<file path="src/rtl/envelope_bank.sv">
// ============================================================================
//  Module      : envelope_bank
//  Description : Bank of NVOICES ADSR envelope generators. They share one
//                update datapath that visits the voices in order, one voice
//                per clock, after each sample_tick.
//  Options     : ENVBANK_EXP_RELEASE_EN - exponential-shaped release
//                (decrement = release rate + acc>>8); linear when undefined.
//  Revision    : 1.0 - initial release
// ============================================================================
`default_nettype none

module envelope_bank #(
    parameter int NVOICES          = 4,
    parameter int BITSIZE          = 16,
    parameter int ACCUMULATOR_BITS = 26,
    parameter int SAMPLE_CLK_FREQ  = 44100
) (
    input  logic                                              clk,
    input  logic                                              rst_n,
    input  logic                                              sample_tick,
    input  logic [NVOICES-1:0]                                gate,
    input  logic [4*NVOICES-1:0]                              a,
    input  logic [4*NVOICES-1:0]                              d,
    input  logic [4*NVOICES-1:0]                              s,
    input  logic [4*NVOICES-1:0]                              r,
    output logic signed [BITSIZE-1:0]                         amplitude,
    output logic                                              amp_valid,
    output logic [((NVOICES > 1) ? $clog2(NVOICES) : 1)-1:0]  amp_voice,
    output logic                                              busy,
    output logic                                              overrun
);

    localparam int AB = ACCUMULATOR_BITS;
    localparam int VW = (NVOICES > 1) ? $clog2(NVOICES) : 1;
    localparam int IW = $clog2(NVOICES + 1);
    localparam logic [AB-1:0] C_ACC_MAX = {AB{1'b1}};

    // Increment per update for a segment duration in milliseconds.
    // floor(2^AB*1000/(t_ms*Fs)) equals floor(2^AB/(t*Fs)) exactly.
    function automatic logic [AB-1:0] rate_inc(input int code);
        logic [63:0] t_ms;
        logic [63:0] q;
        case (code)
            0:       t_ms = 64'd2;
            1:       t_ms = 64'd8;
            2:       t_ms = 64'd16;
            3:       t_ms = 64'd24;
            4:       t_ms = 64'd38;
            5:       t_ms = 64'd56;
            6:       t_ms = 64'd68;
            7:       t_ms = 64'd80;
            8:       t_ms = 64'd100;
            9:       t_ms = 64'd250;
            10:      t_ms = 64'd500;
            11:      t_ms = 64'd800;
            12:      t_ms = 64'd1000;
            13:      t_ms = 64'd3000;
            14:      t_ms = 64'd5000;
            default: t_ms = 64'd8000;
        endcase
        q = ((64'd1 << AB) * 64'd1000) / (t_ms * 64'(SAMPLE_CLK_FREQ));
        return q[AB-1:0];
    endfunction

    localparam logic [AB-1:0] C_RATE_INC [16] = '{
        rate_inc(0),  rate_inc(1),  rate_inc(2),  rate_inc(3),
        rate_inc(4),  rate_inc(5),  rate_inc(6),  rate_inc(7),
        rate_inc(8),  rate_inc(9),  rate_inc(10), rate_inc(11),
        rate_inc(12), rate_inc(13), rate_inc(14), rate_inc(15)
    };

    typedef enum logic [2:0] {
        ST_OFF     = 3'd0,
        ST_ATTACK  = 3'd1,
        ST_DECAY   = 3'd2,
        ST_SUSTAIN = 3'd3,
        ST_RELEASE = 3'd4
    } state_e;

    // Per-voice state
    state_e        state_q [NVOICES];
    logic [AB-1:0] acc_q   [NVOICES];
    logic          lgate_q [NVOICES];

    // Pass sequencing and output registers
    logic               busy_q;
    logic [IW-1:0]      idx_q;
    logic [BITSIZE-1:0] amp_q;
    logic               valid_q;
    logic [VW-1:0]      voice_q;
    logic               overrun_q;

    // Shared update datapath
    logic          w_start;
    logic          w_do;
    logic [VW-1:0] w_vidx;
    int            w_base;
    state_e        w_cur_state;
    logic [AB-1:0] w_cur_acc;
    logic          w_gate;
    logic          w_lgate;
    logic [AB-1:0] w_att_inc;
    logic [AB-1:0] w_dec_inc;
    logic [AB-1:0] w_level;
    logic [AB:0]   w_att_sum;
    logic [AB:0]   w_rel_dec;
    state_e        state_d;
    logic [AB-1:0] acc_d;

    // The tick cycle itself updates voice 0 so its result appears one cycle later.
    assign w_start = sample_tick && !busy_q;
    assign w_do    = w_start || (busy_q && (idx_q != IW'(NVOICES)));
    assign w_vidx  = w_start ? '0 : idx_q[VW-1:0];

    // Next state and accumulator for the voice being visited this cycle.
    always_comb begin
        w_base      = 4 * int'(w_vidx);
        w_cur_state = state_q[w_vidx];
        w_cur_acc   = acc_q[w_vidx];
        w_gate      = gate[w_vidx];
        w_lgate     = lgate_q[w_vidx];
        w_att_inc   = C_RATE_INC[a[w_base +: 4]];
        w_dec_inc   = C_RATE_INC[d[w_base +: 4]];
        w_level     = {s[w_base +: 4], {(AB-4){1'b1}}};
        w_att_sum   = {1'b0, w_cur_acc} + {1'b0, w_att_inc};
`ifdef ENVBANK_EXP_RELEASE_EN
        w_rel_dec   = {1'b0, C_RATE_INC[r[w_base +: 4]]} + {1'b0, (w_cur_acc >> 8)};
`else
        w_rel_dec   = {1'b0, C_RATE_INC[r[w_base +: 4]]};
`endif
        state_d     = w_cur_state;
        acc_d       = w_cur_acc;

        // Attack step shared by gate-on and ongoing attack; starts from the
        // current level so a retrigger never drops the output.
        if ((w_gate && !w_lgate) || (w_cur_state == ST_ATTACK && w_gate)) begin
            if (w_att_sum >= {1'b0, C_ACC_MAX}) begin
                acc_d   = C_ACC_MAX;
                state_d = ST_DECAY;
            end else begin
                acc_d   = w_att_sum[AB-1:0];
                state_d = ST_ATTACK;
            end
        end else begin
            case (w_cur_state)
                ST_OFF: begin
                    acc_d = '0;
                end
                ST_ATTACK: begin
                    state_d = ST_RELEASE;
                end
                ST_DECAY: begin
                    if (!w_gate) begin
                        state_d = ST_RELEASE;
                    end else if (w_cur_acc <= w_level) begin
                        state_d = ST_SUSTAIN;
                    end else if ((w_cur_acc - w_level) <= w_dec_inc) begin
                        acc_d   = w_level;
                        state_d = ST_SUSTAIN;
                    end else begin
                        acc_d = w_cur_acc - w_dec_inc;
                    end
                end
                ST_SUSTAIN: begin
                    if (!w_gate) begin
                        state_d = ST_RELEASE;
                    end else begin
                        acc_d = w_level;
                    end
                end
                ST_RELEASE: begin
                    if (w_rel_dec >= {1'b0, w_cur_acc}) begin
                        acc_d   = '0;
                        state_d = ST_OFF;
                    end else begin
                        acc_d = w_cur_acc - w_rel_dec[AB-1:0];
                    end
                end
                default: begin
                    acc_d   = '0;
                    state_d = ST_OFF;
                end
            endcase
        end
    end

    // Commit the visited voice's new state, level and gate history.
    always_ff @(posedge clk or negedge rst_n) begin
        if (!rst_n) begin
            for (int k = 0; k < NVOICES; k++) begin
                state_q[k] <= ST_OFF;
                acc_q[k]   <= '0;
                lgate_q[k] <= 1'b0;
            end
        end else if (w_do) begin
            state_q[w_vidx] <= state_d;
            acc_q[w_vidx]   <= acc_d;
            lgate_q[w_vidx] <= w_gate;
        end
    end

    // Pass sequencing, result registers and overrun detection.
    always_ff @(posedge clk or negedge rst_n) begin
        if (!rst_n) begin
            busy_q    <= 1'b0;
            idx_q     <= '0;
            amp_q     <= '0;
            valid_q   <= 1'b0;
            voice_q   <= '0;
            overrun_q <= 1'b0;
        end else begin
            valid_q   <= w_do;
            overrun_q <= sample_tick && busy_q;
            if (w_do) begin
                amp_q   <= {1'b0, acc_d[AB-1 -: BITSIZE-1]};
                voice_q <= w_vidx;
            end
            if (w_start) begin
                busy_q <= 1'b1;
                idx_q  <= IW'(1);
            end else if (busy_q) begin
                if (idx_q == IW'(NVOICES)) begin
                    busy_q <= 1'b0;
                end else begin
                    idx_q <= idx_q + 1'b1;
                end
            end
        end
    end

    assign amplitude = amp_q;
    assign amp_valid = valid_q;
    assign amp_voice = voice_q;
    assign busy      = busy_q;
    assign overrun   = overrun_q;

endmodule

`default_nettype wire
</file>
<file path="config.mk">
export PLATFORM = ihp-sg13g2
export DESIGN_NAME = envelope_bank
export DESIGN_NICKNAME = d
export VERILOG_FILES = /design/src/rtl/envelope_bank.sv
export SDC_FILE = /design/constraint.sdc
export NUM_CORES = 1
export LEC_CHECK = 0
export ABC_CLOCK_PERIOD_IN_PS = 5390
export BUFFER_PORTS_ARGS = -buffer_cell sg13g2_buf_2
export CAP_MARGIN = 20
export CORE_MARGIN = 24
export CORE_UTILIZATION = 59
export CTS_CLUSTER_DIAMETER = 120
export DETAILED_ROUTE_END_ITERATION = 8
export GPL_TIMING_DRIVEN = 0
export MAX_ROUTING_LAYER = Metal4
export PLACE_DENSITY = 0.77
export SETUP_SLACK_MARGIN = 0.3
export SLEW_MARGIN = 5
export SYNTH_ARGS = -nofsm -noshare
export SYNTH_HDL_FRONTEND = slang
export SYNTH_SLANG_ARGS = --single-unit
</file>
<file path="constraint.sdc">
create_clock -name clk -period 5.39 [get_ports clk]
set_input_delay 0.2695 -clock clk [delete_from_list [all_inputs] [get_ports clk]]
set_output_delay 0.2695 -clock clk [all_outputs]
set_load 0.005 [all_outputs]
</file>
# Yosys cells after proc, flatten, opt, wreduce, memory -nomap -nowiden
# Memories as Yosys holds them, arrays and structs flattened.
# Cells that the tools add are included.
# W data, S select, Z words.
dict set report word_totals {
  ff_bits 143
  mem_bits_ro 1248
  input_bits 71
  out_inout_bits 21
  word_cells 113
  memories 3
}
dict set report classes {
  add_sub_neg 5
  magnitude_cmp 10
  n_eq_ne 7
  n_shift 4
  muxes 49
  n_bitwise 4
  n_reduce_logical 13
}
# memory words width rd rd_ports_with_merged_regs write_ports line
set mem_list {}
lappend mem_list {{(name not given)} 16 26 1 0 0 129} ;# w_rel_dec = {1'b0, C_RATE_INC[r[w_base +: 4]]};
lappend mem_list {{(name not given)} 16 26 1 0 0 123} ;# w_dec_inc = C_RATE_INC[d[w_base +: 4]];
lappend mem_list {{(name not given)} 16 26 1 0 0 122} ;# w_att_inc = C_RATE_INC[a[w_base +: 4]];
# cell count
set ops {}
lappend ops {{$mux W26} 16}
lappend ops {{$bwmux W104} 1}
lappend ops {{$pmux W26 S4} 1}
lappend ops {{$sub A26 B26 Y26} 3}
lappend ops {{$shiftx A16 B5 Y4} 4}
lappend ops {{$bmux W26 S2} 1}
lappend ops {{$demux W26 S2} 1}
lappend ops {{$le A26 B26 Y1} 2}
lappend ops {{$mux W3} 12}
lappend ops {{$add A26 B26 Y27} 1}
lappend ops {{$ge A27 B26 Y1 const B} 1}
lappend ops {{$ge A26 B26 Y1} 1}
lappend ops {{$ge A5 B5 Y1 const B} 3}
lappend ops {{$not A4 Y5} 3}
lappend ops {{$pmux W3 S5} 1}
lappend ops {{$bwmux W12} 1}
lappend ops {{$mux W1} 7}
lappend ops {{$bmux W3 S2} 1}
lappend ops {{$demux W3 S2} 1}
lappend ops {{$eq A3 B2 Y1 const B} 2}
lappend ops {{$eq A3 B3 Y1 const B} 2}
lappend ops {{$logic_and A1 B1 Y1} 6}
lappend ops {{$bmux W1 S2} 2}
lappend ops {{$bwmux W4} 1}
lappend ops {{15 further kinds} 18}

# Longest topological paths before layout
# Gate-level depths: netlist (run 1).
dict set report logic_depth {
  depth_word 15
  mapped_depth 29
  mapped_depth_nobuf 17
}

# Worst setup path after synthesis (run 1)
# No wires, ideal clock.
dict set report synth_path {
  path_type {input to register}
  startpoint {in sample_tick}
  endpoint {reg acc_q[10] (netlist name)}
  setup_ps 118
  arrival_ps 3039
  t_required_ps 5272
  setup_slack_ps 2233
  cell_stages 26
  path_buffers 10
  path_cell_list {buf_8 nor2b_2 buf_8 buf_8 buf_8 buf_2 o21ai_1 a221oi_1 nand4_1 buf_4 nor3_2 nand4_1 buf_4 o21ai_1 nand3_1 a221oi_1 o21ai_1 a21o_1 buf_8 and2_1 buf_4 a221oi_1 or4_1 and3_2 buf_2 mux2_1}
}
dict set report synth_via {
  elab_chain_cells 14
  word_cells_on_any_way 61
}
# element line
set synth_rtl {}
lappend synth_rtl {{start, declared} 20} ;# input logic sample_tick,
lappend synth_rtl {{$logic_and A1 B1 Y1 *} 111} ;# assign w_start = sample_tick && !busy_q;
lappend synth_rtl {{parallel branches: the longest is 13 deep, another holds $add A26 B26 Y27} -}
lappend synth_rtl {{end signal, assigned by index} 192} ;# acc_q[k] <= '0;
lappend synth_rtl {{end signal, assigned by index} 197} ;# acc_q[w_vidx] <= acc_d;
lappend synth_rtl {{end, declared} 82} ;# logic [AB-1:0] acc_q [NVOICES];
# Every way passes the cells marked *. The select of a mux whose other input is x is not followed.
# A chain may end at the register's enable or synchronous reset.

# Final worst setup path (run 1)
dict set report layout_path {
  startpoint {reg busy_q (netlist: busy)}
  endpoint {reg acc_q[55] (netlist name)}
}
dict set report layout_via {
  elab_chain_cells 15
  word_cells_on_any_way 63
}
# element line
set layout_rtl {}
lappend layout_rtl {{start, declared} 86} ;# logic busy_q;
lappend layout_rtl {{start signal, assigned} 205} ;# busy_q <= 1'b0;
lappend layout_rtl {{start signal, assigned} 219} ;# busy_q <= 1'b1;
lappend layout_rtl {{start signal, assigned} 223} ;# busy_q <= 1'b0;
lappend layout_rtl {{parallel branches: the longest is 15 deep, another holds $add A26 B26 Y27} -}
# Parallel ways; which one is timed is not known. The select of a mux whose other input is x is not followed.

==> run summary, run 1 <==
Max-fanout violation count - 1
Synth warnings - 1
Clock skew - 0.00972 ns
Crit share post-route - 94.2%
Clock-pin slew on the worst setup and hold paths - 0.03 ns
Synth area leader - dfrbpq_1
Metal3 WL - 54.7 mm
WL final - 126 mm
Starting Density - 60.1%
Root buf cell - buf_8
Largest net degree at the start of global routing - 17
Reg2reg setup slack - 0.31 ns
Crit path DAT - 5.32 ns
Post-layout utilization of the core - 68.3%
Area of the multi-input gates - 22,300 sq um
Sequential share of the synthesized area - 20.7%
Antenna-violating nets left - 0
Net count after synthesis - 2,915
CTS Hold Bufs - 0
Initial drt markers - 3,708
CP max stage cell - a221oi_1
WL per Instance - 38.7 um
TAP cells - 0
Area share of the largest cell type after synthesis - 20.7%
Max Freq - 197 MHz
Die Span Y - 287 um
Yosys reg bits - 142
FF/Latch Area - 6960 sq um
Critical path buffer and inverter count - 19
CTS tree - built
Status - finished with violations
Syn Inst Count - 2,844
Distinct cells, synth - 39
CTS Buffer Depth - 3
Final count of negative-setup-slack endpoints - 0
Most frequent CP cell - buf_2
CP delay by family, top - buffers and inverters
Synth Cell Area - 33,600 sq um
Ratio of cells with drive above 1 in the final layout - 13.4%
Die W - 287 um
Synth cell count leaders - o21ai_1, nand2_1, buf_1, nor2_1, a21oi_1
Fill cells - 2,937
Synth top area cells - dfrbpq_1, o21ai_1, nand2_1
DR vias/cell - 7.83
First-pass GRT wire length - 181 mm
Crit path capture type - flop
CP max stage delay - 0.46 ns
Synthesized area per cell - 11.8 sq um
Grt ovf - 0
IO Count - 92
Hold Slack - 0.0762 ns
Tot GR Track Use - 27.0%
Die area - 82,100 sq um
Worst-Margin Slew - 0.586 ns
PortBufs - 89
Post-layout min period - 5.08 ns
Cell row count - 62
CP Max Fanout - 8
Residual DRC count - 0
Vias in the first global route - 23,200
Antenna Cells - 0
Slew margin rel. - 76.6%
Metal2 WL - 47.7 mm
Crit Path Category - flop to flop
Pins Over Slew Limit - 0
Area Growth Syn to Fin - 13.7%
Core area - 55,900 sq um
Nets - 3,317
Initial antenna violation count - 0
Startpoint types - flop
Routability Congestion - 0.823
Ys flop type - dfrbpq_1
Clk Latency, worst-skew pair - 0.37 ns
CTS Buf Count - 49
Router iterations before antenna repair - 8
Min-delay worst type - primary input to flop
Final hold vios - 0
Max-Cap Viols - 0
Post-DP HPWL - 103 mm
Vias - 25,500
RSZ-0062 raised after global routing - false
Metal4 wire len - 23.7 mm
CP Data Required Time - 5.64 ns
Top-count cell post-synth - o21ai_1
H-Tree Depth - 5
Clock sinks - 142
Violated checks - fanout limit
## area by class of cell
cell class / instances / area share [%]
repair buffers: 351 / 7.63
clock inverters: 14 / 0.200
plain buffers: 441 / 10.8
multi-input cells: 2213 / 58.5
inverters: 47 / 0.684
clock buffers: 49 / 3.94
tie cells: 1 / 0.0190
flip-flops and latches: 142 / 18.2
## path summary, 6_finish.rpt
path                        startpoint           end  cells past startpoint
min in group asynchronous        rst_n     acc_q[32]                      2
min reg2reg                  acc_q[75]     acc_q[75]                      2
min                        sample_tick       overrun                      2
max reg2reg                       busy     acc_q[55]                     33
max in group asynchronous        rst_n  amplitude[0]                      4
max                               busy     acc_q[55]                     33
## worst register-to-register path: cells and delay by family, from the launching register on
kind            cells  stage delay [ns]
compound gates      7             1.39
buf+inv            19             2.39
flops               1             0.20
mux                 1             0.12
simple gates        6             0.86
## registers in the layout (all words and copies together) (netlist names)
signal and count:
busy 1, acc_q 104, overrun 1, idx_q 3, lgate_q 4, amplitude 15
state_q 12, amp_voice 2
## metal layers
layer | vias up | share of wire [%] | GRT usage [%]
Metal1 | 10900 | - | -
Metal2 | 11700 | 38 | 44.1
Metal3 | 2929 | 43 | 30.2
Metal4 | 0 | 19 | 5.79
Metal5 | - | 0 | -
## what timing repair did
item | in CTS | in global routing
resized for setup | 31 | 58
pin swaps | 15 | 29
setup endpoints to repair | 126 | 109
setup buffers | 7 | 25
## cell families (layout without fill, tap and decap cells)
family                    after synthesis  after routing  share of synthesized area, %
and+or+nand+nor                      1159           1159                          30.4
AOI/OAI and AO/OA                     877            877                          27.3
buffers and inverters                 488            902                          13.0
DFF                                   142            142                          20.7
muxes                                  92             92                          4.97
xor gates and xnor gates               85             85                          3.67
other                                   1              1                        0.0216
## cell usage in the layout, fill, tap and decap left out, types with 8 or more instances in the layout
cell type / n
nor3_1: 74
and4_1: 19
o21ai_1: 382
nand3b_1: 17
nand2_1: 315
buf_16: 18
buf_1: 447
and3_1: 30
or2_1: 33
buf_2: 274
nor4_2: 13
mux2_1: 92
dfrbpq_1: 142
nand4_1: 50
xor2_1: 16
a21o_1: 77
nor2_1: 235
a21oi_1: 165
or4_1: 11
nand2b_1: 82
nand3_1: 106
and2_1: 88
buf_4: 47
nor2b_1: 34
a221oi_1: 127
buf_8: 55
nor4_1: 26
inv_1: 58
xnor2_1: 69
a21oi_2: 8
a22oi_1: 118
## per-stage QoR
step / setup TNS (ns) / setup WS (ns) / instances / cell area (sq um)
2_1_floorplan: 0 / 2.23 / 2844 / 33600
3_3_place_gp: 0 / 1.04 / 2933 / 34400
3_5_place_dp: -27.20 / -0.517 / 3163 / 36100
4_1_cts: 0 / 0.326 / 3233 / 37800
5_1_grt: 0 / 0.294 / 3258 / 38200
6_report: 0 / 0.313 / 3258 / 38200
Power of run 1 is left out: the tool's default activity adds up to more than one toggle a clock period on the data nets, which glitch-free logic cannot reach.
==> run 2, diff against run 1 <==
- CORE_MARGIN: 24 -> 25
==> run 2 against run 1 <==
The flow still finishes with violations (fanout limit). Sequential share of layout area about the same. Register-to-register slack got worse by 0.02 ns. Wire length decreased by 1.9%. Die area increased by 1.4%. Global-route usage decreased by 1.4 points. Core utilization about the same. First-iteration DRC count increased by 7.5%. Via count decreased by 0.34%. Final cell count decreased by 0.25%. Critical path type unchanged. Critical endpoint is now acc_q[56]. Highest routed layer unchanged.
==> run summary, run 2 (synthesized netlist as in run 1, its figures left out) <==
CTS Buffer Depth - 3 (unchanged)
Max Freq - 196 MHz (was 197 MHz)
TAP cells - 0 (unchanged)
Metal3 WL - 53.5 mm (was 54.7 mm)
Most frequent cells in the layout - buf_1, o21ai_1, nand2_1 (unchanged)
Largest reg by FF count - acc_q (unchanged)
Reg2reg setup slack - 0.29 ns (was 0.31 ns)
Largest net degree at the start of global routing - 17 (unchanged)
Hold path depth - 2 (unchanged)
Fill cells - 2,933 (was 2,937)
Tot GR Track Use - 25.5% (was 27.0%)
Worst r2r dst - acc_q[56] (was acc_q[55])
Commonest non-fill, non-tap cell in the layout - buf_1 (unchanged)
Antenna Cells - 0 (unchanged)
Clk Latency, worst-skew pair - 0.37 ns (about the same)
Die Span Y - 289 um (was 287 um)
Pins Over Slew Limit - 0 (unchanged)
Largest register FFs - 104 (unchanged)
Root buf cell - buf_8 (unchanged)
Die W - 289 um (was 287 um)
Initial drt markers - 3,986 (was 3,708)
Crit path DAT - 5.34 ns (was 5.32 ns)
Clock sinks - 142 (unchanged)
Post-layout min period - 5.10 ns (was 5.08 ns)
Clock-pin slew on the worst setup and hold paths - 0.03 ns (about the same)
Core area - 55,800 sq um (was 55,900 sq um)
Die area - 83,300 sq um (was 82,100 sq um)
Final hold vios - 0 (unchanged)
Min-delay worst type - primary input to flop (unchanged)
Router iterations before antenna repair - 6 (was 8)
Crit share post-route - 94.6% (was 94.2%)
CP max stage delay - 0.42 ns (was 0.46 ns)
RSZ-0062 raised after global routing - false (unchanged)
Clock skew - 0.0126 ns (was 0.00972 ns)
Starting Density - 60.2% (was 60.1%)
Final count of negative-setup-slack endpoints - 0 (unchanged)
Max-fanout violation count - 1 (unchanged)
Crit Path Category - flop to flop (unchanged)
Place WS - -0.577 ns (was -0.517 ns)
Startpoint types - flop (unchanged)
PortBufs - 89 (unchanged)
Worst-Margin Slew - 0.560 ns (was 0.586 ns)
Vias in the first global route - 22,800 (was 23,200)
Worst min-delay path startpoint - sample_tick (unchanged)
Worst Reg-to-Reg Cells - 31 (was 33)
Nets - 3,309 (was 3,317)
CP max stage cell - a221oi_1 (unchanged)
CP Data Required Time - 5.63 ns (was 5.64 ns)
Post-DP HPWL - 102 mm (was 103 mm)
WL final - 124 mm (was 126 mm)
Area Growth Syn to Fin - 13.4% (was 13.7%)
CP Max Fanout - 8 (unchanged)
Hold Path End - overrun (unchanged)
Critical R2R Launch - idx_q[1] (was busy)
Metal4 wire len - 22.6 mm (was 23.7 mm)
First-pass GRT wire length - 177 mm (was 181 mm)
WL per Instance - 38.1 um (was 38.7 um)
Cell row count - 62 (unchanged)
Post-route setup slack - 0.290 ns (was 0.313 ns)
Status - finished with violations (unchanged)
Routability Congestion - 0.811 (was 0.823)
CTS tree - built (unchanged)
Max-Cap Viols - 0 (unchanged)
Crit path capture type - flop (unchanged)
Violated checks - fanout limit (unchanged)
Antenna-violating nets left - 0 (unchanged)
Ratio of cells with drive above 1 in the final layout - 13.3% (was 13.4%)
H-Tree Depth - 5 (unchanged)
DR vias/cell - 7.82 (was 7.83)
Residual DRC count - 0 (unchanged)
Initial antenna violation count - 0 (unchanged)
Grt ovf - 0 (unchanged)
CTS Buf Count - 49 (unchanged)
Vias - 25,400 (was 25,500)
IO Count - 92 (unchanged)
Metal2 WL - 47.7 mm (about the same)
Slew margin rel. - 77.7% (was 76.6%)
run 2: cell type report:
cell class | count | area [sq um] | area share [%]
multi-input cells | 2213 | 22300 | 58.6
clock inverters | 14 | 76.2 | 0.200
repair buffers | 343 | 2830 | 7.42
tie cells | 1 | 7.26 | 0.0191
flip-flops and latches | 142 | 6960 | 18.3
clock buffers | 49 | 1500 | 3.95
inverters | 47 | 259 | 0.681
plain buffers | 441 | 4130 | 10.8
run 2: what timing repair did:
| action | CTS | global route |
|---|---|---|
| setup buffers | 9 | 16 |
| pin swaps | 13 | 19 |
| gates cloned | 0 | 0 |
| gates resized for setup | 32 | 50 |
| endpoints found under the setup margin | 126 | 109 |
| hold buffers | 0 | 0 |
run 2: worst max path at each step:
stage	from	end	slack, ns	cells after the start
after floorplan	sample_tick	acc_q[10]	2.23	26
after global placement	sample_tick	acc_q[54]	1.10	25
after detailed placement	idx_q[0]	acc_q[29]	-0.58	34
after CTS	busy	acc_q[29]	0.30	33
after global routing	idx_q[1]	acc_q[56]	0.28	31
final	idx_q[1]	acc_q[56]	0.29	31
run 2: worst max-delay path, delay by kind of cell, from the launching register on:
kind | cells | cell delay (ns)
buffers and inverters | 16 | 2.32
and+or+nand+nor | 6 | 0.81
DFF | 1 | 0.18
AOI/OAI and AO/OA | 8 | 1.53
muxes | 1 | 0.12
run 2: metrics by stage:
| step | area (sq um) | setup TNS [ns] | std cells | hold slack [ns] | util (%) |
|---|---|---|---|---|---|
| 6_report | 38100 | 0 | 3250 | 0.0734 | 68.2 |
| 5_1_grt | 38100 | 0 | 3250 | 0.0589 | 68.2 |
| 4_1_cts | 37800 | 0 | 3234 | 0.0614 | 67.8 |
| 3_5_place_dp | 36100 | -27.65 | 3162 | 0.276 | 64.6 |
| 3_3_place_gp | 34400 | 0 | 2933 | 0.271 | 61.6 |
| 2_1_floorplan | 33600 | 0 | 2844 | 0.260 | - |
run 2: routing by layer:
layer | vias to the layer above | GRT usage (%) | share of wire (%)
Metal1 | 10900 | - | -
Metal2 | 11700 | 42.7 | 38
Metal5 | - | - | 0
Metal3 | 2840 | 28.5 | 43
Metal4 | 0 | 4.66 | 18
Power of run 2 is left out for the same reason.
==> run 3, diff against run 2 <==
- HOLD_SLACK_MARGIN: unset -> 0.1
==> run 3 against run 2 <==
The flow still finishes with violations (fanout limit). Non-clock buffer count is 1 higher. Final cell count hardly changed. Die area stayed put. Clock skew is 0.0016 ns lower. Cell area hardly changed. Clock-buffer cell count stayed put. Fmax is 0.46% higher. Setup slack better by 0.023 ns. Sequential share of layout area hardly changed. Sequential cell count stayed put. Highest routed layer unchanged.
==> run summary, run 3 (synthesized netlist as in run 1, its figures left out) <==
Min-delay worst type - primary input to flop (unchanged)
Clock sinks - 142 (unchanged)
Critical R2R Launch - idx_q[1] (unchanged)
CTS tree - built (unchanged)
Worst-Margin Slew - 0.580 ns (was 0.560 ns)
Vias in the first global route - 22,900 (was 22,800)
Reg2reg setup slack - 0.31 ns (was 0.29 ns)
Final count of negative-setup-slack endpoints - 0 (unchanged)
Violated checks - fanout limit (unchanged)
Post-DP HPWL - 102 mm (unchanged)
Pins Over Slew Limit - 0 (unchanged)
Residual DRC count - 0 (unchanged)
Die W - 289 um (unchanged)
Nets - 3,310 (was 3,309)
Largest register FFs - 104 (unchanged)
First-pass GRT wire length - 177 mm (about the same)
Largest reg by FF count - acc_q (unchanged)
Antenna Cells - 0 (unchanged)
Setup_tns - 0 ns (unchanged)
FF/Latch Area - 6960 sq um (unchanged)
WL per Instance - 38.1 um (about the same)
Core area - 55,800 sq um (unchanged)
Max-fanout violation count - 1 (unchanged)
PortBufs - 89 (unchanged)
CP max stage cell - a221oi_1 (unchanged)
Clock-pin slew on the worst setup and hold paths - 0.03 ns (about the same)
Slew margin rel. - 76.9% (was 77.7%)
DR vias/cell - 7.81 (was 7.82)
Ratio of cells with drive above 1 in the final layout - 13.3% (about the same)
Max-Cap Viols - 0 (unchanged)
Hold Path End - idx_q[2] (was overrun)
Router iterations before antenna repair - 8 (was 6)
TAP cells - 0 (unchanged)
Vias - 25,400 (about the same)
Status - finished with violations (unchanged)
Routability Congestion - 0.811 (unchanged)
Starting Density - 60.2% (unchanged)
Worst Reg-to-Reg Cells - 31 (unchanged)
CP Max Fanout - 8 (unchanged)
Initial antenna violation count - 0 (unchanged)
Hold path depth - 3 (was 2)
IO Count - 92 (unchanged)
Final hold vios - 0 (unchanged)
Post-layout min period - 5.08 ns (was 5.10 ns)
CTS Buffer Depth - 3 (unchanged)
Crit path capture type - flop (unchanged)
Startpoint types - flop (unchanged)
Max Freq - 197 MHz (was 196 MHz)
H-Tree Depth - 5 (unchanged)
RSZ-0062 raised after global routing - false (unchanged)
Most frequent cells in the layout - buf_1, o21ai_1, nand2_1 (unchanged)
Clk Latency, worst-skew pair - 0.37 ns (about the same)
Die Span Y - 289 um (unchanged)
Antenna-violating nets left - 0 (unchanged)
CTS Buf Count - 49 (unchanged)
Crit share post-route - 94.2% (was 94.6%)
Die area - 83,300 sq um (unchanged)
WL final - 124 mm (about the same)
CP max stage delay - 0.41 ns (was 0.42 ns)
Commonest non-fill, non-tap cell in the layout - buf_1 (unchanged)
CP Data Required Time - 5.63 ns (about the same)
Tot GR Track Use - 25.5% (about the same)
Root buf cell - buf_8 (unchanged)
Area of the multi-input gates - 22,300 sq um (unchanged)
Worst r2r dst - acc_q[56] (unchanged)
Largest net degree at the start of global routing - 17 (unchanged)
Clock skew - 0.0110 ns (was 0.0126 ns)
Grt ovf - 0 (unchanged)
Crit Path Category - flop to flop (unchanged)
Worst min-delay path startpoint - sample_tick (unchanged)
Fill cells - 2,931 (was 2,933)
Area Growth Syn to Fin - 13.4% (about the same)
Cell row count - 62 (unchanged)
Initial drt markers - 4,046 (was 3,986)
Crit path DAT - 5.32 ns (was 5.34 ns)
## run 3: changes by cell type in the layout (fill, tap and decap cells not counted), sizes merged
cell         change
dlygate4sd3      +1
## run 3: worst max-delay path by stage
| stage | from | endpoint | slack, ns | cells after the start |
|---|---|---|---|---|
| 6_report | idx_q[1] | acc_q[56] | 0.31 | 31 |
| 3_5_place_dp | idx_q[0] | acc_q[29] | -0.58 | 34 |
| 5_1_grt | idx_q[1] | acc_q[56] | 0.28 | 31 |
| 3_3_place_gp | sample_tick | acc_q[54] | 1.10 | 25 |
| 4_1_cts | busy | acc_q[29] | 0.30 | 33 |
| 2_1_floorplan | sample_tick | acc_q[10] | 2.23 | 26 |
## run 3: worst max-delay path, delay by kind of cell (launching register included)
kind	cells	cell delay, ns
mux	1	0.12
compound gates	8	1.51
flops	1	0.18
simple gates	6	0.82
buf+inv	16	2.31
## run 3: area by class of cell
type | count | share of cell area [%]
Inverter | 47 | 0.681
Multi-Input combinational cell | 2213 | 58.6
Tie cell | 1 | 0.0191
Timing Repair Buffer | 344 | 7.46
Clock buffer | 49 | 3.95
Buffer | 441 | 10.8
Sequential cell | 142 | 18.3
Clock inverter | 14 | 0.200
## run 3: repair_timing
action                                 CTS  global route
endpoints found under the hold margin    1             0
setup buffers                            9            16
gates resized for setup                 32            50
setup endpoints to repair              126           109
pin swaps                               13            19
hold buffers                             1             0
## run 3: metal layers
layer   wire length (um)  vias to the layer above  track usage (%)
Metal4             22100                        0             4.66
Metal1                 -                    10900                -
Metal3             53500                     2846             28.5
Metal5                 0                        -                -
Metal2             48200                    11600             42.7
## run 3: through the flow
step	utilization, %	setup slack (ns)	instance area [sq um]	hold WS (ns)	instances
after floorplan	-	2.23	33600	0.260	2844
after global placement	61.6	1.10	34400	0.271	2933
after detailed placement	64.6	-0.577	36100	0.276	3162
after CTS	67.8	0.302	37800	0.128	3235
after global routing	68.3	0.283	38100	0.138	3251
final	68.3	0.313	38100	0.135	3251
Power of run 3 is left out for the same reason.
